<file path="src/rtl/cpu_pkg.sv">
// Shared CPU definitions: widths, decoder branch codes and the fetch FSM state encoding.
package cpu_pkg;

    localparam int PC_W    = 15;
    localparam int INSTR_W = 16;

    // Code 2'b11 is left out on purpose; every consumer treats it like BR_NONE.
    typedef enum logic [1:0] {
        BR_NONE   = 2'b00,
        BR_BRANCH = 2'b01,
        BR_JUMP   = 2'b10
    } branch_e;

    typedef enum logic [1:0] {
        ST_IDLE  = 2'b00,
        ST_FETCH = 2'b01,
        ST_ISSUE = 2'b10
    } fetch_state_e;

endpackage

</file>
<file path="src/rtl/pc_next.sv">
// Combinational next-PC selection: sequential, relative branch or absolute jump, all modulo 2^PC_W.
module pc_next
    import cpu_pkg::*;
(
    input  logic [PC_W-1:0]    pc_i,
    input  logic [1:0]         branch_i,
    input  logic [PC_W-1:0]    pc_change_i,
    input  logic [INSTR_W-1:0] jump_target_i,
    output logic [PC_W-1:0]    next_pc_o
);

    always_comb begin
        next_pc_o = pc_i + PC_W'(1);
        case (branch_i)
            BR_BRANCH: next_pc_o = pc_i + pc_change_i;
            BR_JUMP:   next_pc_o = jump_target_i[PC_W-1:0];
            default:   next_pc_o = pc_i + PC_W'(1);
        endcase
    end

endmodule

</file>
<file path="src/rtl/instr_fetch.sv">
// Instruction fetch unit: IDLE -> FETCH -> ISSUE loop holding one instruction for the datapath.
// Optional retire counter is enabled by defining INSTR_FETCH_RETIRE_COUNT_EN.
module instr_fetch
    import cpu_pkg::*;
#(
    parameter logic [PC_W-1:0] RESET_PC = 15'h0000
) (
    input  logic               clk,
    input  logic               rst_n,
    input  logic               run,
    output logic               mem_req,
    output logic [PC_W-1:0]    mem_addr,
    input  logic               mem_rvalid,
    input  logic [INSTR_W-1:0] mem_rdata,
    output logic [INSTR_W-1:0] instr,
    output logic               instr_valid,
    input  logic               exec_ready,
    input  logic [1:0]         branch,
    input  logic [PC_W-1:0]    pc_change,
    input  logic [INSTR_W-1:0] jump_target,
    output logic [PC_W-1:0]    pc,
    output logic               busy
`ifdef INSTR_FETCH_RETIRE_COUNT_EN
    ,
    output logic [31:0]        retire_count
`endif
);

    fetch_state_e       state_q;
    logic [PC_W-1:0]    pc_q;
    logic [PC_W-1:0]    pc_d;
    logic [INSTR_W-1:0] instr_q;
    logic               mem_req_q;
    logic               instr_valid_q;
    logic               busy_q;
    logic               retire;

    pc_next u_pc_next (
        .pc_i          (pc_q),
        .branch_i      (branch),
        .pc_change_i   (pc_change),
        .jump_target_i (jump_target),
        .next_pc_o     (pc_d)
    );

    assign retire = (state_q == ST_ISSUE) && exec_ready;

    // Outputs are registered alongside the state so they change only on clock edges.
    always_ff @(posedge clk or negedge rst_n) begin
        if (!rst_n) begin
            state_q       <= ST_IDLE;
            pc_q          <= RESET_PC;
            instr_q       <= '0;
            mem_req_q     <= 1'b0;
            instr_valid_q <= 1'b0;
            busy_q        <= 1'b0;
        end else begin
            case (state_q)
                ST_IDLE: begin
                    if (run) begin
                        state_q   <= ST_FETCH;
                        mem_req_q <= 1'b1;
                        busy_q    <= 1'b1;
                    end
                end
                ST_FETCH: begin
                    if (mem_rvalid) begin
                        state_q       <= ST_ISSUE;
                        instr_q       <= mem_rdata;
                        mem_req_q     <= 1'b0;
                        instr_valid_q <= 1'b1;
                    end
                end
                ST_ISSUE: begin
                    // A late run drop still lets this instruction retire and move pc on.
                    if (exec_ready) begin
                        pc_q          <= pc_d;
                        instr_valid_q <= 1'b0;
                        if (run) begin
                            state_q   <= ST_FETCH;
                            mem_req_q <= 1'b1;
                        end else begin
                            state_q <= ST_IDLE;
                            busy_q  <= 1'b0;
                        end
                    end
                end
                default: begin
                    state_q       <= ST_IDLE;
                    mem_req_q     <= 1'b0;
                    instr_valid_q <= 1'b0;
                    busy_q        <= 1'b0;
                end
            endcase
        end
    end

    assign mem_req     = mem_req_q;
    assign mem_addr    = pc_q;
    assign instr       = instr_q;
    assign instr_valid = instr_valid_q;
    assign pc          = pc_q;
    assign busy        = busy_q;

`ifdef INSTR_FETCH_RETIRE_COUNT_EN
    logic [31:0] retire_cnt_q;

    always_ff @(posedge clk or negedge rst_n) begin
        if (!rst_n) begin
            retire_cnt_q <= '0;
        end else if (retire) begin
            retire_cnt_q <= retire_cnt_q + 32'd1;
        end
    end

    assign retire_count = retire_cnt_q;
`else
    logic unused_retire;
    assign unused_retire = retire;
`endif

endmodule

</file>
<file path="config.mk">
export PLATFORM = asap7
export DESIGN_NAME = instr_fetch
export DESIGN_NICKNAME = d
export VERILOG_FILES = /design/src/rtl/cpu_pkg.sv /design/src/rtl/pc_next.sv /design/src/rtl/instr_fetch.sv
export SDC_FILE = /design/constraint.sdc
export NUM_CORES = 1
export LEC_CHECK = 0
export ABC_AREA = 1
export BUFFER_PORTS_ARGS = -buffer_cell BUFx2_ASAP7_75t_R
export CAP_MARGIN = 20
export CORE_MARGIN = 0.75
export CORE_UTILIZATION = 29
export CORNER = WC
export CTS_CLUSTER_DIAMETER = 8
export CTS_CLUSTER_SIZE = 8
export DETAILED_ROUTE_END_ITERATION = 10
export GPL_TIMING_DRIVEN = 0
export PLACE_DENSITY_LB_ADDON = 0.15
export SYNTH_ARGS = -nofsm -noshare
export SYNTH_HDL_FRONTEND = slang
export SYNTH_SLANG_ARGS = --single-unit
</file>
<file path="constraint.sdc">
# times in ps, capacitances in fF
create_clock -name clk -period 537 [get_ports clk]
set_clock_uncertainty 15 [all_clocks]
set_input_delay 26.85 -clock clk [delete_from_list [all_inputs] [get_ports clk]]
set_output_delay 26.85 -clock clk [all_outputs]
set_load 5 [all_outputs]
</file>
======== Word level (Yosys, flattened, before mapping) ========
Cells that the tools add are included.
storage, ports and cells
  flip-flop bits (word level) ............. 36
  bits in latches ......................... 0
  bits in writable memories ............... 0
  memory bits (read-only) ................. 0
  input bits .............................. 54
  output and inout bits ................... 49
  word-level logic and storage cells ...... 42
  memories kept ........................... 0
cells by class
  $add $sub $neg .......................... 2
  multiply operators ...................... 0
  div/mod/pow operators ................... 0
  $lt $le $gt $ge ......................... 0
  equal/unequal tests ..................... 8
  shift-type cells ........................ 0
  muxes and demuxes ....................... 17
  bitwise gates (word level) .............. 2
  reduce and logical (&&, ||, !) cells .... 7
operators with widths
  kind                                            number
  case mux 15 bit (2 select lines)                1
  adder 15 x 1 -> 15 bit (second input constant)  1
  adder 15 bit                                    1
  two-way mux 1 bit                               9
  case mux 1 bit (3 select lines)                 3
  inequality test 2 bit (second input constant)   4
  two-way mux 2 bit                               3
  case mux 2 bit (3 select lines)                 1
  AND reduction 2 bit                             3
  AND reduction 3 bit                             2
  == test 2 x 1 -> 1 bit (second input constant)  2
  == test 2 bit (second input constant)           2
  AND reduction 4 bit                             1
  logical NOT 2 bit                               1
  NOT 1 bit                                       2

======== Longest topological paths before layout ========
Gate-level depths: netlist (run 1).
  word-level depth ........................ 3
  gate-level depth with buffers ........... 12

======== Hierarchy ========
Synthesis (run 1) repeated with hierarchy kept, for this count alone.
unflattened totals
  cell total of the unflattened synthesis .. 411
  area, all modules ....................... 51.730 um^2
by module, submodules not included
  module       times used  cells an instance  area each (um^2)  seq. area each (um^2)
  pc_next      1           234                26.244            0.000
  instr_fetch  1           177                25.486            13.647

======== Worst setup path before layout (run 1) ========
OpenSTA, ideal clock, no wires.
  path kind ............................... register to register
  from .................................... register pc_q[0] (netlist: mem_addr[0])
  to ...................................... register pc_q[8] (netlist: mem_addr[8])
  library setup time ...................... 33.9 ps
  data arrival time ....................... 448.9 ps
  path slack .............................. 39.3 ps
  cell stages (with the launch flop) ...... 11
  period minus slack after synthesis ...... 497.7 ps
  cell sequence ........................... DFFASRHQNx1 INVx1 OAI21x1 FAx1 NAND3x1 OAI21x1 NAND2x1 NAND2x1 AOI21x1 OAI21x1 AO21x2
on the way
  longest elaborated chain between the ends .. 2
RTL lines
  element                                                 RTL line                      RTL
  start, declared                                         instr_fetch.sv:30             logic [PC_W-1:0] pc_q;
  start signal, assigned                                  instr_fetch.sv:77             pc_q <= pc_d;
  adder 15 x 1 -> 15 bit or adder 15 bit (tied branches)  pc_next.sv:17, pc_next.sv:15
  case mux 15 bit (2 select lines) *                      pc_next.sv:14                 case (branch_i)
Every way passes the cells marked *; elsewhere a longest branch is shown, timed or not.
A chain may end at the register's enable or synchronous reset.

======== Final worst setup path (run 1) ========
  from .................................... register pc_q[0] (netlist: mem_addr[0])
  to ...................................... register pc_q[4] (netlist: mem_addr[4])
Same word-level chain as after synthesis.

==> metrics.txt, run 1 <==
# TYPE chip_impl_metric gauge
chip_impl_metric{name="routed-via-count",unit=""} 4120
chip_impl_metric{name="standard_cell_rows",unit=""} 48
chip_impl_metric{name="final-setup-viol-count",unit=""} 0
chip_impl_metric{name="post_drt_via_cell_ratio",unit=""} 5.82
chip_impl_metric{name="cts_buffers",unit=""} 5
chip_impl_metric{name="finalWorstPathRequiredPeriod",unit="ps"} 503
chip_impl_info{name="cp-start-kind",value="register"} 1
chip_impl_metric{name="dp_hpwl",unit="µm"} 936
chip_impl_info{name="synth_most_common_cell",value="INVx1_ASAP7_75t_R"} 1
chip_impl_info{name="largest_family_of_logic_cells_by_synthesized_area",value="simple AND/OR/NAND/NOR gates"} 1
chip_impl_info{name="cell_types_occupying_the_most_area_after_synthesis",value="DFFASRHQNx1_ASAP7_75t_R 27%, OAI21x1_ASAP7_75t_R 10%, XOR2x2_ASAP7_75t_R 8.0%"} 1
chip_impl_metric{name="synthToLayoutAreaGrowth",unit="%"} 35.2
chip_impl_metric{name="post-cts-setup-buffers",unit=""} 0
chip_impl_metric{name="synth_top_area_share",unit="%"} 27.3
chip_impl_metric{name="share_of_post_route_cells_with_drive_strength_above_1",unit="%"} 43.1
chip_impl_info{name="critical_path.endpoint_type",value="register"} 1
chip_impl_metric{name="critPathBufInv",unit=""} 2
chip_impl_metric{name="layout.cell_area.non_filler",unit="µm²"} 67.5
chip_impl_metric{name="finalWirelength",unit="mm"} 1.18
chip_impl_metric{name="gr-total-overflow",unit=""} 0
chip_impl_metric{name="cts_buffer_depth",unit=""} 2
chip_impl_metric{name="synth-async-reset-ratio",unit="%"} 100
chip_impl_metric{name="number_of_warnings_printed_during_yosys_synthesis",unit=""} 1
chip_impl_metric{name="routabilityCongestion",unit=""} 0.536
chip_impl_metric{name="overall_die_width",unit="µm"} 14.6
chip_impl_metric{name="whs",unit="ps"} 6.45
chip_impl_metric{name="clk_pin_slew_worst_paths",unit="ps"} 36
chip_impl_metric{name="worstMarginPinSlew",unit="ps"} 237
chip_impl_metric{name="p_switching",unit="W"} 0.000271
chip_impl_metric{name="drt_drc_violations_left",unit=""} 0
chip_impl_info{name="worst-setup-path-type",value="reg -> reg"} 1
chip_impl_metric{name="fin_crit_sh",unit="%"} 93.7
chip_impl_metric{name="clock_sinks",unit=""} 36
chip_impl_metric{name="insertion_delay",unit="ps"} 85
chip_impl_metric{name="timing.final.max_slew_violations",unit=""} 0
chip_impl_metric{name="arrival",unit="ps"} 573
chip_impl_metric{name="die_footprint",unit="µm²"} 214
chip_impl_metric{name="power.combinational.fraction",unit="%"} 68.5
chip_impl_metric{name="ant_nets",unit=""} 0
chip_impl_metric{name="post_drt_wl_per_cell",unit="µm"} 1.67
chip_impl_metric{name="mappedNetlistArea",unit="µm²"} 50.0
chip_impl_metric{name="initial_utilization",unit="%"} 29.5
chip_impl_metric{name="dpl_cell_area",unit="µm²"} 61.5
chip_impl_info{name="synth_common_cells",value="60 x INVx1_ASAP7_75t_R, 43 x OAI21x1_ASAP7_75t_R, 37 x NAND2x1_ASAP7_75t_R, 36 x DFFASRHQNx1_ASAP7_75t_R, 33 x AO21x1_ASAP7_75t_R"} 1
chip_impl_info{name="path_cells",value="INVx1, OAI21x1, FAx1, NAND3x1, OAI21x1, XOR2x2, AO21x1, AO22x1, BUFx2"} 1
chip_impl_info{name="timing.critical_path.slowest_stage_cell",value="DFFASRHQNx1_ASAP7_75t_R"} 1
chip_impl_info{name="dominantRegCellSynth",value="DFFASRHQNx1_ASAP7_75t_R"} 1
chip_impl_metric{name="ctsResizeCount",unit=""} 0
chip_impl_info{name="hold_class",value="in -> reg"} 1
chip_impl_metric{name="number_of_global_route_vias_before_repair",unit=""} 4067
chip_impl_metric{name="hold_buf_count_cts",unit=""} 71
chip_impl_metric{name="grt_start_max_net_pins",unit=""} 35
chip_impl_metric{name="insertedDiodeCount",unit=""} 0
chip_impl_metric{name="first_pass_iters",unit=""} 4
chip_impl_metric{name="synth_compound_area_share",unit="%"} 26.3
chip_impl_metric{name="synth-adder-area-share",unit="%"} 0.409
chip_impl_metric{name="synth_seq_area_share",unit="%"} 27.3
chip_impl_metric{name="required",unit="ps"} 606
chip_impl_metric{name="layout.area.seq",unit="µm²"} 13.6
chip_impl_metric{name="synth.avg_cell_area",unit="µm²"} 0.125
chip_impl_metric{name="critPathMaxStageDelay",unit="ps"} 90
chip_impl_metric{name="timing.critical_path.fanout_max",unit=""} 5
chip_impl_metric{name="clock_power_share",unit="%"} 8.2
chip_impl_metric{name="post_synth_xor_area_fraction",unit="%"} 8.03
chip_impl_metric{name="postSynthRegisterBits",unit=""} 36
chip_impl_metric{name="max-vdd-ir-drop",unit="mV"} 1.94
chip_impl_info{name="clock_tree.root_cell",value="BUFx4_ASAP7_75t_R"} 1
chip_impl_metric{name="pin_count",unit=""} 103
chip_impl_metric{name="grt_pass1_wl",unit="mm"} 1.89
chip_impl_metric{name="synth_simple_gate_area_share",unit="%"} 27.2
chip_impl_metric{name="max_freq",unit="GHz"} 1.99
chip_impl_metric{name="max-slew-margin-rel",unit="%"} 26.0
chip_impl_info{name="grt_setup_unrepaired",value="false"} 1
chip_impl_info{name="tritoncts",value="done"} 1
chip_impl_metric{name="numPortBuffers",unit=""} 99
chip_impl_metric{name="core-area",unit="µm²"} 169
chip_impl_metric{name="power_density",unit="mW/mm²"} 8120
chip_impl_info{name="crit_family",value="compound AO/OA/AOI/OAI gates"} 1
chip_impl_metric{name="synth_cells",unit=""} 399
chip_impl_metric{name="post_layout_nets",unit=""} 666
chip_impl_metric{name="groute.usage.overall",unit="%"} 7.04
chip_impl_info{name="synth_area_leader_cell",value="DFFASRHQNx1_ASAP7_75t_R"} 1
chip_impl_metric{name="final.fill_count",unit=""} 932
chip_impl_metric{name="post_synth_num_cell_types",unit=""} 32
chip_impl_metric{name="multi_input_comb_area",unit="µm²"} 30.9
chip_impl_info{name="status",value="complete, no violations"} 1
chip_impl_metric{name="pwr-share-seq",unit="%"} 23.3
chip_impl_metric{name="static-leakage-power",unit="nW"} 676
chip_impl_metric{name="hold_violations",unit=""} 0
chip_impl_metric{name="p_sw_share",unit="%"} 49.5
chip_impl_metric{name="floorplan.die.height",unit="µm"} 14.6
chip_impl_metric{name="detailedRoute.firstIterationViolations",unit=""} 68
chip_impl_metric{name="power_report.internal_total",unit="W"} 0.000277
chip_impl_metric{name="cap_violations",unit=""} 0
chip_impl_info{name="critical_path.most_common_cell",value="OAI21x1_ASAP7_75t_R"} 1
chip_impl_metric{name="ctsHtreeMaxLevel",unit=""} 2
==> through the flow <==
stage / power (W) / setup TNS, ps / worst slack [ps] / utilization, % / instances
3_3_place_gp: 0.000496 / 0 / 6.29 / 36.3 / 629
6_report: 0.000549 / 0 / 33.6 / 39.9 / 708
2_1_floorplan: 0.000421 / 0 / 39.3 / - / 434
5_1_grt: 0.000573 / 0 / 4.86 / 39.9 / 708
3_5_place_dp: 0.000496 / -0.736 / -0.736 / 36.3 / 629
4_1_cts: 0.000553 / 0 / 33.1 / 39.9 / 708
==> area by class of cell <==
class	count	share of cell area (%)
buffer	27	3.63
clock buffer	6	1.06
clock inverter	2	0.237
inverter	64	4.30
multi-input combinational	271	45.8
sequential	36	20.2
tap	96	4.14
tie	36	2.33
timing repair buffer	170	18.3
==> placed cells by master, fill, tap and decap left out, drive strengths merged <==
cell type and n:
NOR3 1, BUF 203, AOI22 2, OA21 11, AND3 21, INV 66
OAI21 43, AO22 3, XOR2 25, NAND3 22, OAI22 1, AO21 34
NOR2 33, AOI21 26, OA211 1, DFFASRHQN 36, OR3 2, AND2 3
TIEHI 36, FA 1, NAND2 42
==> sequential cells by signal, summed over array words and instances (netlist names) <==
signal and cells:
busy 1, instr 16, instr_valid 1, mem_addr 15, mem_req 1, state_q 2
==> power groups by stage <==
stage / Combinational, W / Clock, W / Sequential [W]
floorplan: 0.000294 / 0 / 0.000127
detailed placement: 0.000367 / 0 / 0.000129
finish: 0.000376 / 0.0000452 / 0.000128
CTS: 0.000379 / 0.0000462 / 0.000128
global route: 0.000394 / 0.0000484 / 0.000130
global placement: 0.000367 / 0 / 0.000129
==> path summary, 6_finish.rpt <==
check	from	to	depth (start not counted)	slack, ps
worst max-delay path	mem_addr[0]	mem_addr[4]	9	34
worst min-delay path	jump_target[9]	mem_addr[9]	5	6
worst max register to register	mem_addr[0]	mem_addr[4]	9	34
worst min register to register	mem_addr[6]	mem_addr[6]	1	84
max in group asynchronous	rst_n	instr[8]	4	374
min in group asynchronous	rst_n	instr[9]	3	14
==> layer usage <==
layer  vias to the layer above  global-route usage [%]  wire length [µm]
M5                           0                    1.87                36
M3                         164                    14.1               578
M7                           -                       0                 0
M4                          50                    2.52                84
M6                           0                       0                 0
M1                        1660                       -                 -
M2                        2246                    15.8               481
==> worst register-to-register path: stages (launching register included) <==
cell,delay [ps]
DFFASRHQNx1_ASAP7_75t_R,90
INVx1_ASAP7_75t_R,41
OAI21x1_ASAP7_75t_R,46
FAx1_ASAP7_75t_R,70
NAND3x1_ASAP7_75t_R,35
OAI21x1_ASAP7_75t_R,49
XOR2x2_ASAP7_75t_R,55
AO21x1_ASAP7_75t_R,35
AO22x1_ASAP7_75t_R,39
BUFx2_ASAP7_75t_R,29
==> kinds of logic after synthesis <==
| group | after synthesis |
|---|---|
| compound gates | 121 |
| flops | 36 |
| other cells | 1 |
| fa+ha+maj | 1 |
| simple gates | 124 |
| buf+inv | 91 |
| xor+xnor | 25 |
No activity file was read; power rests on OpenSTA's default activity.
==> inputs of run 2 (changes only) <==
CORE_ASPECT_RATIO = 2   (was not set)
==> run 2 against run 1 <==
Against the previous run:
- routed wire length rose by 10%
- flip-flop and latch count did not move
- via count is 0.46% lower
- critical path depth rose by 1
- combinational power increased by 1%
- power up 0.12%
- clock power fell by 8.8%
- count of clock-buffer cells in the layout unchanged
- sequential power hardly changed
- first-iteration DRC count down 50%
- worst hold slack gained 1.9 ps
- die area rose by 1.1%
==> metrics.txt, run 2 (synthesis results as in run 1) <==
# TYPE chip_impl_metric gauge
chip_impl_metric{name="setup_slack_after_placement",unit="ps"} -1.78
chip_impl_metric{name="worstMarginPinSlew",unit="ps"} 258
chip_impl_metric{name="cts_buffers",unit=""} 5
chip_impl_metric{name="overall_die_width",unit="µm"} 10.8
chip_impl_metric{name="routedLengthm2",unit="µm"} 378
chip_impl_metric{name="core-area",unit="µm²"} 170
chip_impl_info{name="most-common-layout-cells",value="194 x BUFx2_ASAP7_75t_R, 60 x INVx1_ASAP7_75t_R, 43 x OAI21x1_ASAP7_75t_R"} 1
chip_impl_metric{name="clk_pin_slew_worst_paths",unit="ps"} 39
chip_impl_metric{name="static-leakage-power",unit="nW"} 673
chip_impl_info{name="timing.critical_path.slowest_stage_cell",value="DFFASRHQNx1_ASAP7_75t_R"} 1
chip_impl_metric{name="fin_crit_sh",unit="%"} 93.7
chip_impl_metric{name="place.detailed.instances",unit=""} 669
chip_impl_metric{name="share_of_post_route_cells_with_drive_strength_above_1",unit="%"} 43.1
chip_impl_metric{name="power_density",unit="mW/mm²"} 8010
chip_impl_info{name="critical_path.most_common_cell",value="OAI21x1_ASAP7_75t_R"} 1
chip_impl_metric{name="max_freq",unit="GHz"} 1.99
chip_impl_metric{name="drt_drc_violations_left",unit=""} 0
chip_impl_metric{name="post_drt_wl_per_cell",unit="µm"} 1.74
chip_impl_metric{name="detailedRoute.firstIterationViolations",unit=""} 34
chip_impl_metric{name="critPathBufInv",unit=""} 1
chip_impl_metric{name="grt_start_max_net_pins",unit=""} 37
chip_impl_info{name="critical_path.endpoint_type",value="register"} 1
chip_impl_metric{name="m4_wirelength",unit="µm"} 77
chip_impl_metric{name="max-vdd-ir-drop",unit="mV"} 2.09
chip_impl_metric{name="ant_nets",unit=""} 0
chip_impl_metric{name="die_footprint",unit="µm²"} 216
chip_impl_metric{name="first_pass_iters",unit=""} 3
chip_impl_info{name="worst-setup-path-type",value="reg -> reg"} 1
chip_impl_metric{name="synthToLayoutAreaGrowth",unit="%"} 37.4
chip_impl_metric{name="grt_pass1_wl",unit="mm"} 2.06
chip_impl_metric{name="standard_cell_rows",unit=""} 68
chip_impl_info{name="status",value="complete, no violations"} 1
chip_impl_metric{name="largest_reg_flops",unit=""} 16
chip_impl_metric{name="critPathMaxStageDelay",unit="ps"} 93
chip_impl_metric{name="finalWirelength",unit="mm"} 1.30
chip_impl_metric{name="dp_hpwl",unit="mm"} 1.07
chip_impl_metric{name="timing.final.max_slew_violations",unit=""} 0
chip_impl_metric{name="insertedDiodeCount",unit=""} 0
chip_impl_metric{name="gr-total-overflow",unit=""} 0
chip_impl_metric{name="ctsResizeCount",unit=""} 0
chip_impl_metric{name="insertion_delay",unit="ps"} 83
chip_impl_metric{name="groute.usage.overall",unit="%"} 7.69
chip_impl_metric{name="floorplan.die.height",unit="µm"} 20.1
chip_impl_metric{name="clock_sinks",unit=""} 36
chip_impl_metric{name="post_layout_nets",unit=""} 666
chip_impl_metric{name="timing.final.ws_setup",unit="ps"} 33.9
chip_impl_info{name="clock_tree.root_cell",value="BUFx4_ASAP7_75t_R"} 1
chip_impl_metric{name="whs",unit="ps"} 8.37
chip_impl_metric{name="max-slew-margin-rel",unit="%"} 19.3
chip_impl_info{name="layout_commonest_cell",value="BUFx2_ASAP7_75t_R"} 1
chip_impl_metric{name="final-setup-viol-count",unit=""} 0
chip_impl_info{name="path_cells",value="INVx1, OAI21x1, FAx1, NAND3x1, OAI21x1, NAND2x1, NAND2x1, AOI21x1, OAI21x1, AO21x2"} 1
chip_impl_metric{name="routabilityCongestion",unit=""} 0.603
chip_impl_metric{name="number_of_global_route_vias_before_repair",unit=""} 4360
chip_impl_metric{name="hold_violations",unit=""} 0
chip_impl_info{name="hold_class",value="in -> reg"} 1
chip_impl_metric{name="post_drt_via_cell_ratio",unit=""} 5.48
chip_impl_metric{name="pin_count",unit=""} 103
chip_impl_info{name="crit_family",value="compound AO/OA/AOI/OAI gates"} 1
chip_impl_metric{name="finalNonFillerCells",unit=""} 748
chip_impl_metric{name="cap_violations",unit=""} 0
chip_impl_metric{name="final_util",unit="%"} 40.5
chip_impl_metric{name="ctsHtreeMaxLevel",unit=""} 2
chip_impl_metric{name="finalWorstPathRequiredPeriod",unit="ps"} 503
chip_impl_metric{name="initial_utilization",unit="%"} 29.5
chip_impl_metric{name="cts_buffer_depth",unit=""} 2
chip_impl_metric{name="required",unit="ps"} 577
chip_impl_metric{name="arrival",unit="ps"} 543
chip_impl_metric{name="timing.critical_path.fanout_max",unit=""} 5
chip_impl_metric{name="numPortBuffers",unit=""} 99
chip_impl_info{name="grt_setup_unrepaired",value="false"} 1
chip_impl_info{name="cp-start-kind",value="register"} 1
chip_impl_metric{name="m3RoutedLength",unit="µm"} 806
chip_impl_metric{name="routed-via-count",unit=""} 4101
chip_impl_info{name="tritoncts",value="done"} 1
## run 2: changes by cell type in the layout (fill, tap and decap cells not counted)
cell,previous run,this run
INVx5_ASAP7_75t_R,0,1
BUFx2_ASAP7_75t_R,193,194
INVx3_ASAP7_75t_R,2,1
BUFx10_ASAP7_75t_R,1,0
## run 2: final timing paths
| path | startpoint | endpoint | slack, ps | cells past startpoint |
|---|---|---|---|---|
| max | mem_addr[0] | mem_addr[8] | 34 | 10 |
| max reg2reg | mem_addr[0] | mem_addr[8] | 34 | 10 |
| min reg2reg | instr_valid | instr_valid | 85 | 2 |
| min | jump_target[9] | mem_addr[9] | 8 | 5 |
| max in group asynchronous | rst_n | instr[14] | 373 | 4 |
| min in group asynchronous | rst_n | instr[2] | 18 | 3 |
## run 2: layout make-up
cell class              count  area, µm²
flip-flops and latches     36       13.6
fillers                   919        101
well taps                 136       3.97
clock buffers               6      0.583
inverters                  64       2.90
clock inverters             2      0.190
tie cells                  36       1.57
repair buffers            170       12.4
multi-input cells         271       30.9
plain buffers              27       2.45
## run 2: stage by stage
stage / total power, W / cell area (µm²) / setup TNS (ps)
2_1_floorplan: 0.000421 / 51.5 / 0
3_3_place_gp: 0.000499 / 62.7 / 0
3_5_place_dp: 0.000501 / 62.7 / -1.78
4_1_cts: 0.000554 / 68.6 / 0
5_1_grt: 0.000572 / 68.6 / 0
6_report: 0.000549 / 68.6 / 0
## run 2: what timing repair did
action	CTS	global route
endpoints found under the hold margin	71	0
setup buffers	0	0
hold buffers	71	0
## run 2: where the power goes
group          total [W]  internal [W]  switching (W)
Clock          0.0000412     0.0000163      0.0000249
Sequential      0.000128      0.000104      0.0000247
Combinational   0.000380      0.000153       0.000227
Total           0.000549      0.000272       0.000276
## run 2: worst register-to-register path, delay by kind of cell (launching register included)
kind            cells  stage delay (ps)
compound gates      5              167
flops               1               93
buf+inv             1               40
simple gates        3               93
fa+ha+maj           1               68
## run 2: metal layers
layer | part of all wire (%) | global-route usage (%) | up-vias
M7 | 0 | 0 | -
M6 | 0 | 0 | 0
M5 | 3.0 | 1.95 | 0
M4 | 5.9 | 2.14 | 49
M3 | 62 | 20.0 | 175
M2 | 29 | 12.2 | 2217
M1 | - | - | 1660
==> inputs of run 3 (changes only) <==
BUFFER_PORTS_ARGS = not set   (was -buffer_cell BUFx2_ASAP7_75t_R)
CORE_UTILIZATION = 60   (was 29)
DONT_BUFFER_PORTS = 1   (was not set)
==> run 3 against run 2 <==
Against the previous run:
- setup slack worse by 20 ps
- cell count shrank 16%
- sequential power hardly changed
- combinational power decreased by 7.4%
- critical path depth unchanged
- routed wire length is 9.9% lower
- clock power fell by 3%
- flip-flop and latch count is the same
- worst hold slack lost 7.0 ps
==> metrics.txt, run 3 (synthesis results as in run 1) <==
# TYPE chip_impl_metric gauge
chip_impl_info{name="worst-setup-path-type",value="reg -> reg"} 1
chip_impl_metric{name="share_of_post_route_cells_with_drive_strength_above_1",unit="%"} 35.5
chip_impl_metric{name="cts_buffer_depth",unit=""} 2
chip_impl_metric{name="max_freq",unit="GHz"} 1.91
chip_impl_info{name="cp-start-kind",value="register"} 1
chip_impl_metric{name="synthToLayoutAreaGrowth",unit="%"} 23.5
chip_impl_metric{name="drt_drc_violations_left",unit=""} 0
chip_impl_metric{name="final-setup-viol-count",unit=""} 0
chip_impl_metric{name="insertedDiodeCount",unit=""} 0
chip_impl_metric{name="initial_utilization",unit="%"} 61.3
chip_impl_metric{name="clock_power_share",unit="%"} 7.6
chip_impl_metric{name="fin_crit_sh",unit="%"} 97.4
chip_impl_metric{name="worstMarginPinSlew",unit="ps"} 187
chip_impl_info{name="startpoint_of_the_worst_setup_timing_path",value="mem_addr[10]"} 1
chip_impl_metric{name="routed-via-count",unit=""} 3869
chip_impl_metric{name="routabilityCongestion",unit=""} 0.575
chip_impl_info{name="path_cells",value="INVx1, XOR2x2, NOR2x1, NAND2x2, NOR2x2, NAND2x2, INVx2, OAI21x1, AOI21x1, OAI21x1"} 1
chip_impl_metric{name="gr-total-overflow",unit=""} 0
chip_impl_metric{name="insertion_delay",unit="ps"} 82
chip_impl_metric{name="first_pass_iters",unit=""} 4
chip_impl_info{name="critical_path.reg2reg.startpoint",value="mem_addr[10]"} 1
chip_impl_metric{name="number_of_global_route_vias_before_repair",unit=""} 4044
chip_impl_info{name="layout_commonest_cell",value="BUFx2_ASAP7_75t_R"} 1
chip_impl_metric{name="groute.usage.overall",unit="%"} 13.1
chip_impl_metric{name="arrival",unit="ps"} 561
chip_impl_metric{name="whs",unit="ps"} 1.41
chip_impl_metric{name="ant_nets",unit=""} 0
chip_impl_metric{name="max-vdd-ir-drop",unit="mV"} 1.91
chip_impl_metric{name="post_drt_via_cell_ratio",unit=""} 6.17
chip_impl_metric{name="overall_die_width",unit="µm"} 7.95
chip_impl_metric{name="finalWirelength",unit="mm"} 1.17
chip_impl_metric{name="grt_pass1_wl",unit="mm"} 1.84
chip_impl_metric{name="cts_buffers",unit=""} 5
chip_impl_metric{name="p_sw_share",unit="%"} 51.8
chip_impl_metric{name="cap_violations",unit=""} 0
chip_impl_metric{name="grt_start_max_net_pins",unit=""} 28
chip_impl_metric{name="timing.critical_path.fanout_max",unit=""} 4
chip_impl_metric{name="clk_pin_slew_worst_paths",unit="ps"} 39
chip_impl_metric{name="power_density",unit="mW/mm²"} 8440
chip_impl_metric{name="max-slew-margin-rel",unit="%"} 41.6
chip_impl_metric{name="pin_count",unit=""} 103
chip_impl_info{name="tritoncts",value="done"} 1
chip_impl_metric{name="power.combinational.fraction",unit="%"} 67.5
chip_impl_metric{name="finalWorstPathRequiredPeriod",unit="ps"} 523
chip_impl_info{name="hold_class",value="in -> async"} 1
chip_impl_metric{name="largest_reg_flops",unit=""} 16
chip_impl_metric{name="post_layout_nets",unit=""} 587
chip_impl_metric{name="post_drt_wl_per_cell",unit="µm"} 1.87
chip_impl_metric{name="reg2reg_path_depth",unit=""} 10
chip_impl_info{name="most-common-layout-cells",value="115 x BUFx2_ASAP7_75t_R, 56 x INVx1_ASAP7_75t_R, 43 x OAI21x1_ASAP7_75t_R"} 1
chip_impl_info{name="critical_path.endpoint_type",value="register"} 1
chip_impl_metric{name="standard_cell_rows",unit=""} 47
chip_impl_metric{name="static-leakage-power",unit="nW"} 611
chip_impl_metric{name="numPortBuffers",unit=""} 0
chip_impl_info{name="grt_setup_unrepaired",value="false"} 1
chip_impl_metric{name="pwr-share-seq",unit="%"} 24.9
chip_impl_metric{name="floorplan.die.height",unit="µm"} 14.4
chip_impl_metric{name="die_footprint",unit="µm²"} 115
chip_impl_metric{name="dpl_cell_area",unit="µm²"} 54.2
chip_impl_metric{name="core-area",unit="µm²"} 81.5
chip_impl_metric{name="p_switching",unit="W"} 0.000270
chip_impl_info{name="status",value="complete, no violations"} 1
chip_impl_metric{name="clock_sinks",unit=""} 36
chip_impl_metric{name="detailedRoute.firstIterationViolations",unit=""} 38
chip_impl_metric{name="dp_hpwl",unit="µm"} 884
chip_impl_metric{name="hold_violations",unit=""} 0
chip_impl_metric{name="critPathMaxStageDelay",unit="ps"} 122
chip_impl_metric{name="power_report.internal_total",unit="W"} 0.000251
chip_impl_metric{name="ctsHtreeMaxLevel",unit=""} 2
chip_impl_metric{name="layout.cell_area.non_filler",unit="µm²"} 61.7
chip_impl_info{name="timing.critical_path.slowest_stage_cell",value="DFFASRHQNx1_ASAP7_75t_R"} 1
chip_impl_info{name="clock_tree.root_cell",value="BUFx4_ASAP7_75t_R"} 1
chip_impl_metric{name="required",unit="ps"} 575
chip_impl_metric{name="timing.final.max_slew_violations",unit=""} 0
-- run 3: changes by cell type in the layout (fill, tap and decap cells not counted) --
cell               before  now
BUFx2_ASAP7_75t_R     194  115
INVx1_ASAP7_75t_R      60   56
INVx2_ASAP7_75t_R       2    6
-- run 3: path summary, 6_finish.rpt --
kind | endpoint | slack, ps
min reg2reg | mem_addr[9] | 96
min | instr[8] | 1
max reg2reg | mem_addr[13] | 14
max in group asynchronous | mem_addr[6] | 378
min in group clk | mem_addr[14] | 2
max | mem_addr[13] | 14
-- run 3: per-stage QoR --
stage / power (W) / worst slack, ps / util (%) / cells / TNS (ps)
final: 0.000521 / 13.9 / 75.6 / 627 / 0
after global routing: 0.000537 / 1.28 / 75.6 / 627 / 0
after CTS: 0.000517 / 4.23 / 75.4 / 625 / 0
after detailed placement: 0.000449 / -1.99 / 66.5 / 528 / -1.99
after global placement: 0.000446 / 3.07 / 66.5 / 528 / 0
after floorplan: 0.000421 / 39.3 / - / 434 / 0
-- run 3: cell type report --
cell class,instances,area [µm²]
buffer,27,2.45
clock buffer,6,0.583
clock inverter,2,0.190
fill,456,19.9
inverter,64,2.96
multi-input combinational,271,30.9
sequential,36,13.6
tap,94,2.74
tie,36,1.57
timing repair buffer,91,6.63
-- run 3: power groups by stage --
stage / clock network, W / logic (W) / registers (W)
floorplan: 0 / 0.000294 / 0.000127
global placement: 0 / 0.000317 / 0.000129
detailed placement: 0 / 0.000319 / 0.000130
CTS: 0.0000396 / 0.000348 / 0.000129
global route: 0.0000417 / 0.000364 / 0.000132
finish: 0.0000398 / 0.000352 / 0.000130
-- run 3: per-layer routing --
layer  GRT usage [%]  routed length, µm  share of wire, %  vias to the layer above
M1                 -                  -                 -                     1502
M4              3.29                 87               7.4                       58
M2              19.3                290                25                     2080
M6                 0                  0                 0                        0
M7                 0                  0                 0                        -
M3              34.5                737                63                      229
M5              4.37                 57               4.9                        0
-- run 3: what timing repair did --
| item | in CTS | in global routing |
|---|---|---|
| hold buffers | 89 | 2 |
| setup buffers | 0 | 0 |
| gates resized for setup | 1 | 3 |
| setup endpoints to repair | 1 | 4 |
| hold endpoints to repair | 72 | 2 |
-- run 3: worst max-delay path: cells and delay by family (launching register included) --
kind / cells / cell delay, ps
flip-flops: 1 / 122
buffers and inverters: 2 / 95
XOR/XNOR: 1 / 67
AND/OR/NAND/NOR: 4 / 132
AO/OA/AOI/OAI: 3 / 61
